### src/rtl/byte_serializer.sv
// rtl/byte_serializer.sv - 32-bit word to byte stream serializer with valid/ready handshakes
// Zero-bubble back-to-back words: the last byte cycle can accept the next word.
module byte_serializer #(
  parameter bit MSB_FIRST = 1'b1
) (
  input  logic        clk,
  input  logic        reset,
  input  logic [31:0] in_data,
  input  logic        in_valid,
  output logic        in_ready,
  output logic [7:0]  out_data,
  output logic        out_valid,
  input  logic        out_ready,
  output logic        out_last,
  output logic [7:0]  words_sent
);
  typedef enum logic {IDLE = 1'b0, SEND = 1'b1} state_t;

  state_t      state_q, state_d;
  logic [31:0] word_q, word_d;
  logic [1:0]  idx_q, idx_d;
  logic [7:0]  words_sent_q, words_sent_d;
  logic [1:0]  byte_sel;
  logic [7:0]  lane;
  logic        in_xfer, out_xfer;

  always_ff @(posedge clk or posedge reset) begin
    if (reset) begin
      state_q      <= IDLE;
      word_q       <= 32'h0;
      idx_q        <= 2'd0;
      words_sent_q <= 8'h00;
    end else begin
      state_q      <= state_d;
      word_q       <= word_d;
      idx_q        <= idx_d;
      words_sent_q <= words_sent_d;
    end
  end

  always_comb begin
    // Byte 0 is the top lane when MSB_FIRST, the bottom lane otherwise.
    byte_sel = MSB_FIRST ? (2'd3 - idx_q) : idx_q;
    case (byte_sel)
      2'd0:    lane = word_q[7:0];
      2'd1:    lane = word_q[15:8];
      2'd2:    lane = word_q[23:16];
      default: lane = word_q[31:24];
    endcase

    out_valid  = (state_q == SEND);
    out_last   = out_valid && (idx_q == 2'd3);
    out_data   = out_valid ? lane : 8'h00;
    in_ready   = !reset && ((state_q == IDLE) || (out_last && out_ready));
    words_sent = words_sent_q;

    in_xfer  = in_valid && in_ready;
    out_xfer = out_valid && out_ready;

    state_d      = state_q;
    word_d       = word_q;
    idx_d        = idx_q;
    words_sent_d = words_sent_q;

    case (state_q)
      IDLE: begin
        if (in_xfer) begin
          word_d  = in_data;
          idx_d   = 2'd0;
          state_d = SEND;
        end
      end
      default: begin
        if (out_xfer) begin
          if (idx_q == 2'd3) begin
            words_sent_d = words_sent_q + 8'd1;
            if (in_xfer) begin
              word_d = in_data;
              idx_d  = 2'd0;
            end else begin
              state_d = IDLE;
            end
          end else begin
            idx_d = idx_q + 2'd1;
          end
        end
      end
    endcase
  end
endmodule

### config.mk
export PLATFORM = asap7
export DESIGN_NAME = byte_serializer
export DESIGN_NICKNAME = d
export VERILOG_FILES = /design/src/rtl/byte_serializer.sv
export SDC_FILE = /design/constraint.sdc
export NUM_CORES = 1
export LEC_CHECK = 0
export BUFFER_PORTS_ARGS = -buffer_cell BUFx4_ASAP7_75t_R
export CAP_MARGIN = 25
export CORE_ASPECT_RATIO = 0.75
export CORE_MARGIN = 1.2
export CORE_UTILIZATION = 30
export CORNER = TC
export CTS_CLUSTER_DIAMETER = 30
export DETAILED_ROUTE_END_ITERATION = 10
export PLACE_DENSITY = 0.54
export SYNTH_ARGS = -nofsm -noshare
export SYNTH_HDL_FRONTEND = slang
export SYNTH_SLANG_ARGS = --single-unit
export TNS_END_PERCENT = 50
### constraint.sdc
# times in ps, capacitances in fF
create_clock -name clk -period 479 [get_ports clk]
set_input_delay 47.9 -clock clk [delete_from_list [all_inputs] [get_ports clk]]
set_output_delay 47.9 -clock clk [all_outputs]
set_load 2 [all_outputs]
==> summary.txt, run 1 <==
Finish
  • Fin cells: approximately 400
  • Register area: 16.3 µm²
  • Area used by multi-input combinational logic: 13.5 µm²
  • Final nets: ~370
  • # fillers: 575
  • Layout cell share with drive strength beyond 1: around 40%
  • Final core occ: 39.6%
  • Area Growth Syn to Fin: 28.6%
  • Antenna Diode Count: 0

GRT
  • Global route overflow: 0
  • Vias in the first global route: 2254
  • Global-route wire length before repair: 1.14 mm
  • Pin count of the biggest net entering global routing: 45
  • Overall Global Routing Usage: ~5.3%

Placed design
  • IO Port Bufs: 54
  • Final HPWL DP: 528 µm
  • Cell count after placement: 389
  • RD Place Congestion: 0.522

Logic synthesis
  • Mean area per synthesized cell: 0.139 µm²
  • Sequential area share after synthesis: 49.4%
  • Synth area leaders: DFFASRHQNx1 49%, OA21x2 12%, AO21x1 8.7%, INVx1 6.0%, OA211x2 5.7%
  • Post-synth cell types: 21
  • Synthesized flop and latch total: 43
  • Mapped cell area: 33.0 µm²
  • Syn. warnings: 1
  • Post-synth top area share: 49.4%
  • Synth area leader: DFFASRHQNx1
  • Mapped Cells: 238

STA
  • Fin crit period: approximately 370 ps
  • Max-slew violation count: 0
  • Setup tns final: 0 ps
  • Peak Freq: 2680 MHz
  • RSZ-0062 raised after global routing: no
  • Slew headroom: 56.2%
  • Worst Max-Slew Pin Slew: 140 ps
  • Final hold slack: roughly 16 ps
  • Final Skew: 3.04 ps
  • Final setup vio count: 0
  • Final Cycle Share: between 70% and 80%
  • Fin. Hold Viols: 0

Min path
  • HP Class: input port to flop

Critical path
  • Max incr delay on CP: 105 ps
  • CP Launch Type: flop
  • R2R Path Start: idx_q[1]
  • Critical-path top delay cell: DFFASRHQNx1
  • Worst Setup EP: idx_q[1]
  • Crit-path cells: NOR2x1 -> AO21x1 -> NAND2x1 -> BUFx3 -> AO32x1
  • Setup crit end kind: flop
  • R2R depth: 5
  • Critical path required time: 521 ps
  • WS Path Type: flop to flop
  • Crit Path Max Fanout: 27
  • Reg-to-reg setup timing slack: 106 ps
  • Setup crit start: idx_q[1]
  • Crit path DAT: 415 ps
  • Crit Reg-Reg Endpoint: idx_q[1]

Floorplan
  • Initial Util: 30.8%
  • Die height: 11.5 µm
  • Core area: 107 µm²
  • Core Rows: 33
  • Die area: 167 µm²
  • Io pins: 55
  • Die width: 14.5 µm

Detailed routing
  • M3 WL post-DR: 294 µm
  • Routed vias: 2420
  • Via density: 6.10
  • Wire length on M4: 61 µm
  • Post-route ant nets: 0
  • Routed WL: 714 µm
  • Initial DRC count: 69
  • Routed WL per cell: 1.80 µm
  • DRC viols: 0
  • Drt first pass iters: 2
  • M2 wire length: 327 µm

Clocking
  • Clk root buf: BUFx4
  • Clock Latency Late Sink: 57 ps
  • Total CTS buffers: 5
  • Post-CTS setup repair buffer count: 0
  • CTS tree: built
  • Clock transition at path regs: 26 ps
  • Quantity of gates resized following cts: 0
  • Cts hold-fix bufs: 0
  • H-tree depth: 2
  • Sink Count: 43
  • Bufs on Longest Clock Path: 2

Flow run
  • Number of max-cap violations: 0

Power
  • Pwr dens: 14900 nW/µm²
  • Int Power: 0.413 mW
  • Part of the power in combinational logic: 53.7%
  • Reg power frac: 35.9%
  • Clock power share: 10.5%
  • P_sw: ~0.22 mW
  • Maximum vdd drop: 2.51 mV
  • Sw Ratio: 34.8%
  • Pleak: approximately 28 nW

Run status
  • Status: finished clean
layer usage:
layer / GRT usage, % / part of all wire [%] / vias to the layer above
M2: 13.3 / 46 / 1344
M6: 0 / 0 / 0
M7: 0 / 0 / -
M3: 9.06 / 41 / 128
M5: 1.73 / 4.5 / 0
M4: 2.26 / 8.5 / 33
M1: - / - / 915
layout by cell type (no fill, tap or decap), drive strengths merged, types with 2 or more instances in the layout:
master     instances
NAND2             18
BUF               66
DFFASRHQN         43
OR4                3
INV               46
TIEHI             43
OA21              40
AO21              33
AND2               4
OAI21              2
OA211             16
XNOR2              7
OR3                3
power by group through the flow:
stage | logic (mW) | registers [mW] | clock network, mW
floorplan | 0.271 | 0.221 | 0
global placement | 0.341 | 0.231 | 0
detailed placement | 0.342 | 0.231 | 0
CTS | 0.343 | 0.227 | 0.0676
global route | 0.359 | 0.231 | 0.0707
finish | 0.340 | 0.227 | 0.0662
how the worst min path moves through the flow:
stage,startpoint,endpoint,slack [ps],cells after the start
2_1_floorplan,in_data[0],word_q[0],59,1
3_3_place_gp,words_sent[7],words_sent[7],66,2
3_5_place_dp,words_sent[7],words_sent[7],66,2
4_1_cts,in_data[17],word_q[17],16,2
5_1_grt,in_data[17],word_q[17],15,2
6_report,in_data[17],word_q[17],16,2
synth_stat cells:
master,instances
NOR2x1,1
AO21x1,33
AO32x1,1
XNOR2x1,2
DFFASRHQNx1,43
NAND2x1,18
XOR2x2,1
BUFx2,16
OA211x2,16
OA21x2,40
INVx1,45
OR4x1,3
AND2x2,4
AOI21x1,1
OR5x1,1
TIEHIx1,1
AO22x1,1
OR3x1,3
OAI21x1,2
OR2x2,1
XNOR2x2,5
area by class of cell:
type                            count  share of cell area (%)
Clock inverter                      1                   0.206
Tie cell                           43                    4.43
Sequential cell                    43                    38.4
Clock buffer                        7                    1.86
Tap cell                           66                    4.53
Timing Repair Buffer               59                    14.0
Inverter                           45                    4.67
Multi-Input combinational cell    133                    31.9
sequential cells by signal (all words and copies together) (netlist names):
name / flops
out_valid: 1
word_q: 32
words_sent: 8
idx_q: 2
critical path, delay by kind of cell (launching register included):
kind	cells	cell delay [ps]
buf+inv	1	58
compound gates	2	99
simple gates	2	90
flops	1	105
metrics by stage:
stage          area [µm²]  setup slack [ps]  power (mW)
2_1_floorplan        34.8               142       0.493
3_3_place_gp         41.6               111       0.572
3_5_place_dp         41.6               106       0.573
4_1_cts              42.4               107       0.638
5_1_grt              42.4              85.1       0.662
6_report             42.4               106       0.633
cell families after synthesis:
logic type	synth area share, %
AOI/OAI and AO/OA	28.6
buffers and inverters	9.50
DFF	49.4
and+or+nand+nor	8.44
xor gates and xnor gates	3.98
other	0.133
Power figures use the tool's default switching activity.
==> run 2: changes to the inputs <==
--- a/config.mk
+++ b/config.mk
@@ -5,6 +5,7 @@
 export SDC_FILE = /design/constraint.sdc
 export NUM_CORES = 1
 export LEC_CHECK = 0
+export ABC_AREA = 1
 export BUFFER_PORTS_ARGS = -buffer_cell BUFx4_ASAP7_75t_R
 export CAP_MARGIN = 25
 export CORE_ASPECT_RATIO = 0.75
@@ -13,7 +14,7 @@
 export CORNER = TC
 export CTS_CLUSTER_DIAMETER = 30
 export DETAILED_ROUTE_END_ITERATION = 10
-export PLACE_DENSITY = 0.54
+export PLACE_DENSITY = 0.55
 export SYNTH_ARGS = -nofsm -noshare
 export SYNTH_HDL_FRONTEND = slang
 export SYNTH_SLANG_ARGS = --single-unit
==> constraint.sdc (replaced) <==
# times in ps, capacitances in fF
create_clock -name clk -period 336 [get_ports clk]
set_input_delay 33.6 -clock clk [delete_from_list [all_inputs] [get_ports clk]]
set_output_delay 33.6 -clock clk [all_outputs]
set_load 2 [all_outputs]
==> summary.txt, run 2 <==
Floorplan
  • Initial Util: 31.6%
  • Die height: approximately 11 µm
  • Core area: between 100 and 150 µm²
  • Die area: 166 µm²
  • Io pins: 55
  • Die width: around 14 µm
  • Core Rows: 32

Clocking
  • Total CTS buffers: 5
  • Sink Count: 43
  • H-tree depth: 2
  • Post-CTS setup repair buffer count: 0
  • CTS tree: built
  • Clock Latency Late Sink: 56 ps
  • Clock transition at path regs: 25 ps
  • Clk root buf: BUFx4
  • Bufs on Longest Clock Path: 2

Finish
  • Final nets: 348
  • Most frequent cells in the layout: 59 x BUFx4, 49 x OA21x2, 43 x DFFASRHQNx1, 43 x TIEHIx1, 41 x NAND2x1
  • Register area: 16.3 µm²
  • Commonest non-fill, non-tap cell in the layout: BUFx4
  • Area Growth Syn to Fin: 28.1%
  • # fillers: 550
  • Layout cell share with drive strength beyond 1: 42.6%
  • Area used by multi-input combinational logic: 14.2 µm²
  • Antenna Diode Count: 0
  • Number of flip-flops in the largest register: 32
  • Largest register by flop count: word_q

Detailed routing
  • Post-route ant nets: 0
  • Initial DRC count: between 60 and 70
  • Wire length on M4: 66 µm
  • Routed WL per cell: 1.73 µm
  • DRC viols: 0
  • M2 wire length: 297 µm
  • Routed vias: 2211
  • M3 WL post-DR: 262 µm
  • Via density: just under 6
  • Drt first pass iters: 3
  • Routed WL: 652 µm

Critical path
  • Crit-path cells: BUFx3 -> INVx2 -> OR3x1 -> OA21x2 -> AOI21x1 -> BUFx4
  • Worst Path Buf+Inv: 3
  • CP Launch Type: flop
  • Crit Reg-Reg Endpoint: word_q[17]
  • R2R depth: 5
  • Crit. path cell count: 6
  • Setup crit end kind: output pin
  • Worst path top cell family by delay: buffers and inverters
  • WS Path Type: flop to output pin
  • Critical path required time: ~300 ps
  • Worst Setup EP: out_data[6]
  • Critical-path top delay cell: DFFASRHQNx1
  • Reg-to-reg setup timing slack: 39 ps
  • Max incr delay on CP: between 60 and 70 ps
  • Crit Path Max Fanout: 11
  • Crit path DAT: 277 ps
  • R2R Path Start: out_valid
  • Setup crit start: idx_q[0]

Placed design
  • IO Port Bufs: 54
  • Final HPWL DP: 483 µm
  • RD Place Congestion: 0.525

Power
  • Pwr dens: ~21000 nW/µm²
  • Maximum vdd drop: 4.15 mV
  • Pleak: 29.3 nW
  • Power Total: 0.872 mW

STA
  • Fin. Hold Viols: 0
  • Max-slew violation count: 0
  • RSZ-0062 raised after global routing: no
  • Peak Freq: 3220 MHz
  • Final Cycle Share: 92.5%
  • Fin crit period: 311 ps
  • Final Skew: ~2.6 ps
  • Worst Max-Slew Pin Slew: roughly 140 ps
  • Final setup vio count: 0
  • Slew headroom: a little under three fifths
  • Setup tns final: 0 ps

Logic synthesis
  • Synth area leaders: DFFASRHQNx1 50%, OA21x2 15%, NAND2x1 11%, OR3x1 4.3%, XOR2x2 3.4%
  • Synthesized flop and latch total: 43
  • Top FF cell, synth: DFFASRHQNx1
  • Top-count cell post-synth: OA21x2
  • Mean area per synthesized cell: ~0.16 µm²
  • Async SR Flop Fraction: 100%
  • Post-synth top area share: approximately half
  • Commonest cells post-synth: 49 x OA21x2, 43 x DFFASRHQNx1, 41 x NAND2x1
  • Mapped cell area: 32.8 µm²
  • Sequential area share after synthesis: 49.8%
  • Synth area leader: DFFASRHQNx1
  • Syn. warnings: 1
  • Post-synth cell types: 24
  • Mapped Cells: 211

GRT
  • Global-route wire length before repair: 1.03 mm
  • Global route overflow: 0
  • Overall Global Routing Usage: under 10%
  • Pin count of the biggest net entering global routing: 66
  • Vias in the first global route: 2041

Flow run
  • Number of max-cap violations: 0

Run status
  • Status: finished clean

Min path
  • HP Class: input port to flop
-- run 2: worst reg2reg max path, stage by stage, from the launching register on --
cell         delay [ps]
DFFASRHQNx1          78
INVx2                24
AOI211x1             37
NAND2x1              24
BUFx6f               41
OA21x2               77
-- run 2: routing by layer --
metal | global-route usage [%] | share of wire, % | vias to the layer above
M7 | 0 | 0 | -
M2 | 12.2 | 46 | 1200
M3 | 7.83 | 40 | 132
M1 | - | - | 850
M4 | 2.25 | 10 | 29
M5 | 1.56 | 3.8 | 0
M6 | 0 | 0 | 0
-- run 2: metrics by stage --
stage | std cells | cell area [µm²] | utilization (%) | hold slack (ps) | setup WS (ps)
after CTS | 373 | 41.7 | 40.3 | 2.61 | 7.87
final | 376 | 42.0 | 40.5 | 2.85 | 25.3
after global placement | 366 | 41.1 | 39.6 | 68.2 | 64.5
after floorplan | 253 | 34.6 | - | 44.3 | 69.4
after global routing | 376 | 42.0 | 40.5 | 0.0303 | 13.6
after detailed placement | 366 | 41.1 | 39.6 | 68.3 | 57.1
-- run 2: how the worst min path moves through the flow --
stage                      startpoint         end  depth (start not counted)
final                      in_data[6]   word_q[6]                          2
after floorplan            in_data[0]   word_q[0]                          1
after CTS                  in_data[6]   word_q[6]                          2
after detailed placement   in_data[6]   word_q[6]                          2
after global placement     in_data[6]   word_q[6]                          2
after global routing      in_data[23]  word_q[23]                          2
-- run 2: cell families (layout without fill, tap and decap cells) --
logic type	after synthesis	after routing	share of synthesized area, %
other	1	43	0.134
AND/OR/NAND/NOR	70	70	19.3
flip-flops	43	43	49.8
XOR/XNOR	7	7	3.43
AO/OA/AOI/OAI	64	64	20.7
buffers and inverters	26	85	6.68
-- run 2: area by class of cell --
cell class	instances	share of cell area (%)
flip-flops and latches	43	38.8
multi-input cells	141	33.9
repair buffers	63	15.0
tie cells	43	4.48
well taps	64	4.45
inverters	15	1.70
clock buffers	6	1.39
clock inverters	1	0.174
-- run 2: repair_timing --
item	CTS	global route
endpoints found under the hold margin	0	3
setup endpoints to repair	0	8
gates resized for setup	0	2
hold buffers	0	3
-- run 2: report_power, final --
part / internal [mW] / leakage (nW) / switching [mW]
combinational: 0.263 / 20.4 / 0.210
sequential: 0.262 / 8.12 / 0.0567
clock: 0.0313 / 0.742 / 0.0491
==> run 3: changes to the inputs <==
--- a/config.mk
+++ b/config.mk
@@ -10,11 +10,11 @@
 export CAP_MARGIN = 25
 export CORE_ASPECT_RATIO = 0.75
 export CORE_MARGIN = 1.2
-export CORE_UTILIZATION = 30
+export CORE_UTILIZATION = 32
 export CORNER = TC
 export CTS_CLUSTER_DIAMETER = 30
 export DETAILED_ROUTE_END_ITERATION = 10
-export PLACE_DENSITY = 0.55
+export PLACE_DENSITY = 0.58
 export SYNTH_ARGS = -nofsm -noshare
 export SYNTH_HDL_FRONTEND = slang
 export SYNTH_SLANG_ARGS = --single-unit
==> summary.txt, run 3 (synthesized netlist as in run 2, its figures left out) <==
Clocking
  • H-tree depth: 2
  • CTS tree: built
  • Clk root buf: BUFx4
  • Bufs on Longest Clock Path: 2
  • Clock Latency Late Sink: approximately 56 ps
  • Clock transition at path regs: 24 ps
  • Post-CTS setup repair buffer count: 0
  • Sink Count: 43
  • Total CTS buffers: 5

Power
  • Pwr dens: between 20000 and 25000 nW/µm²
  • Power Total: 0.887 mW
  • Maximum vdd drop: 4.60 mV
  • Pleak: 29.9 nW

STA
  • Final Skew: 2.55 ps
  • RSZ-0062 raised after global routing: no
  • Max-slew violation count: 0
  • Final Cycle Share: 92.8%
  • Final setup vio count: 0
  • Fin. Hold Viols: 0
  • Worst Max-Slew Pin Slew: 180 ps
  • Slew headroom: 43.7%
  • Fin crit period: 312 ps
  • Worst Setup Slack, final: 24.3 ps
  • Setup tns final: 0 ps
  • Peak Freq: 3210 MHz

Floorplan
  • Core Rows: 31
  • Die area: 157 µm²
  • Initial Util: 33.7%
  • Io pins: 55
  • Die width: 14.1 µm
  • Die height: 11.2 µm
  • Core area: 97.2 µm²

Finish
  • Layout cell share with drive strength beyond 1: 43.4%
  • Area Growth Syn to Fin: 29.4%
  • Register area: 16.3 µm²
  • Fin cells: 378
  • Commonest non-fill, non-tap cell in the layout: BUFx4
  • Largest register by flop count: word_q
  • Final nets: ~350
  • # fillers: 525
  • Antenna Diode Count: 0
  • Number of flip-flops in the largest register: 32
  • Area used by multi-input combinational logic: 14.2 µm²
  • Most frequent cells in the layout: 59 x BUFx4, 49 x OA21x2, 43 x DFFASRHQNx1, 43 x TIEHIx1, 41 x NAND2x1

Critical path
  • R2R depth: 7
  • Reg-to-reg setup timing slack: ~25 ps
  • Crit path DAT: 278 ps
  • Worst Setup EP: out_data[3]
  • Crit Reg-Reg Endpoint: word_q[16]
  • WS Path Type: flop to output pin
  • Setup crit end kind: output pin
  • Setup crit start: idx_q[0]
  • Crit Path Max Fanout: 11
  • Critical path required time: 302 ps
  • CP Launch Type: flop
  • R2R Path Start: idx_q[0]

GRT
  • Overall Global Routing Usage: 5.32%
  • Global route overflow: 0
  • Vias in the first global route: 2115
  • Global-route wire length before repair: 1.04 mm
  • Pin count of the biggest net entering global routing: 66

Run status
  • Status: finished clean

Detailed routing
  • Wire length on M4: 66 µm
  • Routed WL per cell: 1.71 µm
  • M2 wire length: 269 µm
  • M3 WL post-DR: 283 µm
  • DRC viols: 0
  • Via density: 5.82
  • Drt first pass iters: 2
  • Initial DRC count: 41
  • Routed vias: 2201
  • Post-route ant nets: 0
  • Routed WL: between 600 and 700 µm

Flow run
  • Number of max-cap violations: 0

Placed design
  • Cell count after placement: 364
  • Final HPWL DP: 479 µm
  • RD Place Congestion: 0.515
  • Placement Setup Slack: between 50 and 60 ps
  • IO Port Bufs: 54

Min path
  • HP Class: input port to flop
  • Hold Path Origin: in_data[31]
-- run 3: layer usage --
metal / track usage (%) / vias to the layer above / part of all wire [%]
M1: - / 857 / -
M2: 12.6 / 1200 / 42
M3: 8.98 / 114 / 44
M4: 2.74 / 30 / 10
M5: 1.96 / 0 / 4.0
M6: 0 / 0 / 0
M7: 0 / - / 0
-- run 3: what timing repair did --
action	CTS	global route
hold endpoints to repair	0	6
endpoints found under the setup margin	0	8
hold buffers	0	6
gates resized for setup	0	2
-- run 3: per-stage QoR --
step	hold slack [ps]	utilization (%)	cell area [µm²]
after floorplan	44.3	-	34.6
after global placement	68.2	42.2	41.0
after detailed placement	68.3	42.2	41.0
after CTS	2.41	43.2	41.9
after global routing	0.245	43.6	42.4
final	3.43	43.6	42.4
-- run 3: how the worst min path moves through the flow --
stage / to / slack (ps) / cells past startpoint
after floorplan: word_q[0] / 44 / 1
after global placement: word_q[23] / 68 / 2
after detailed placement: word_q[29] / 68 / 2
after CTS: word_q[29] / 2 / 2
after global routing: word_q[16] / 0.2 / 2
final: word_q[31] / 3 / 2
-- run 3: cell type report --
class                           count  share of cell area [%]
Timing Repair Buffer               66                    15.4
Sequential cell                    43                    38.4
Tie cell                           43                    4.44
Multi-Input combinational cell    141                    33.6
Clock buffer                        8                    2.20
Tap cell                           62                    4.26
Inverter                           15                    1.69
-- run 3: critical path: stages, from the launching register on --
cell	delay, ps
DFFASRHQNx1	65
BUFx3	34
INVx2	25
OR3x1	33
OA21x2	19
AOI21x1	13
BUFx4	29
-- run 3: report_power, final --
| part | switching [mW] | internal [mW] | total, mW |
|---|---|---|---|
| registers | 0.0570 | 0.262 | 0.319 |
| clock network | 0.0474 | 0.0497 | 0.0971 |
| logic | 0.207 | 0.264 | 0.471 |
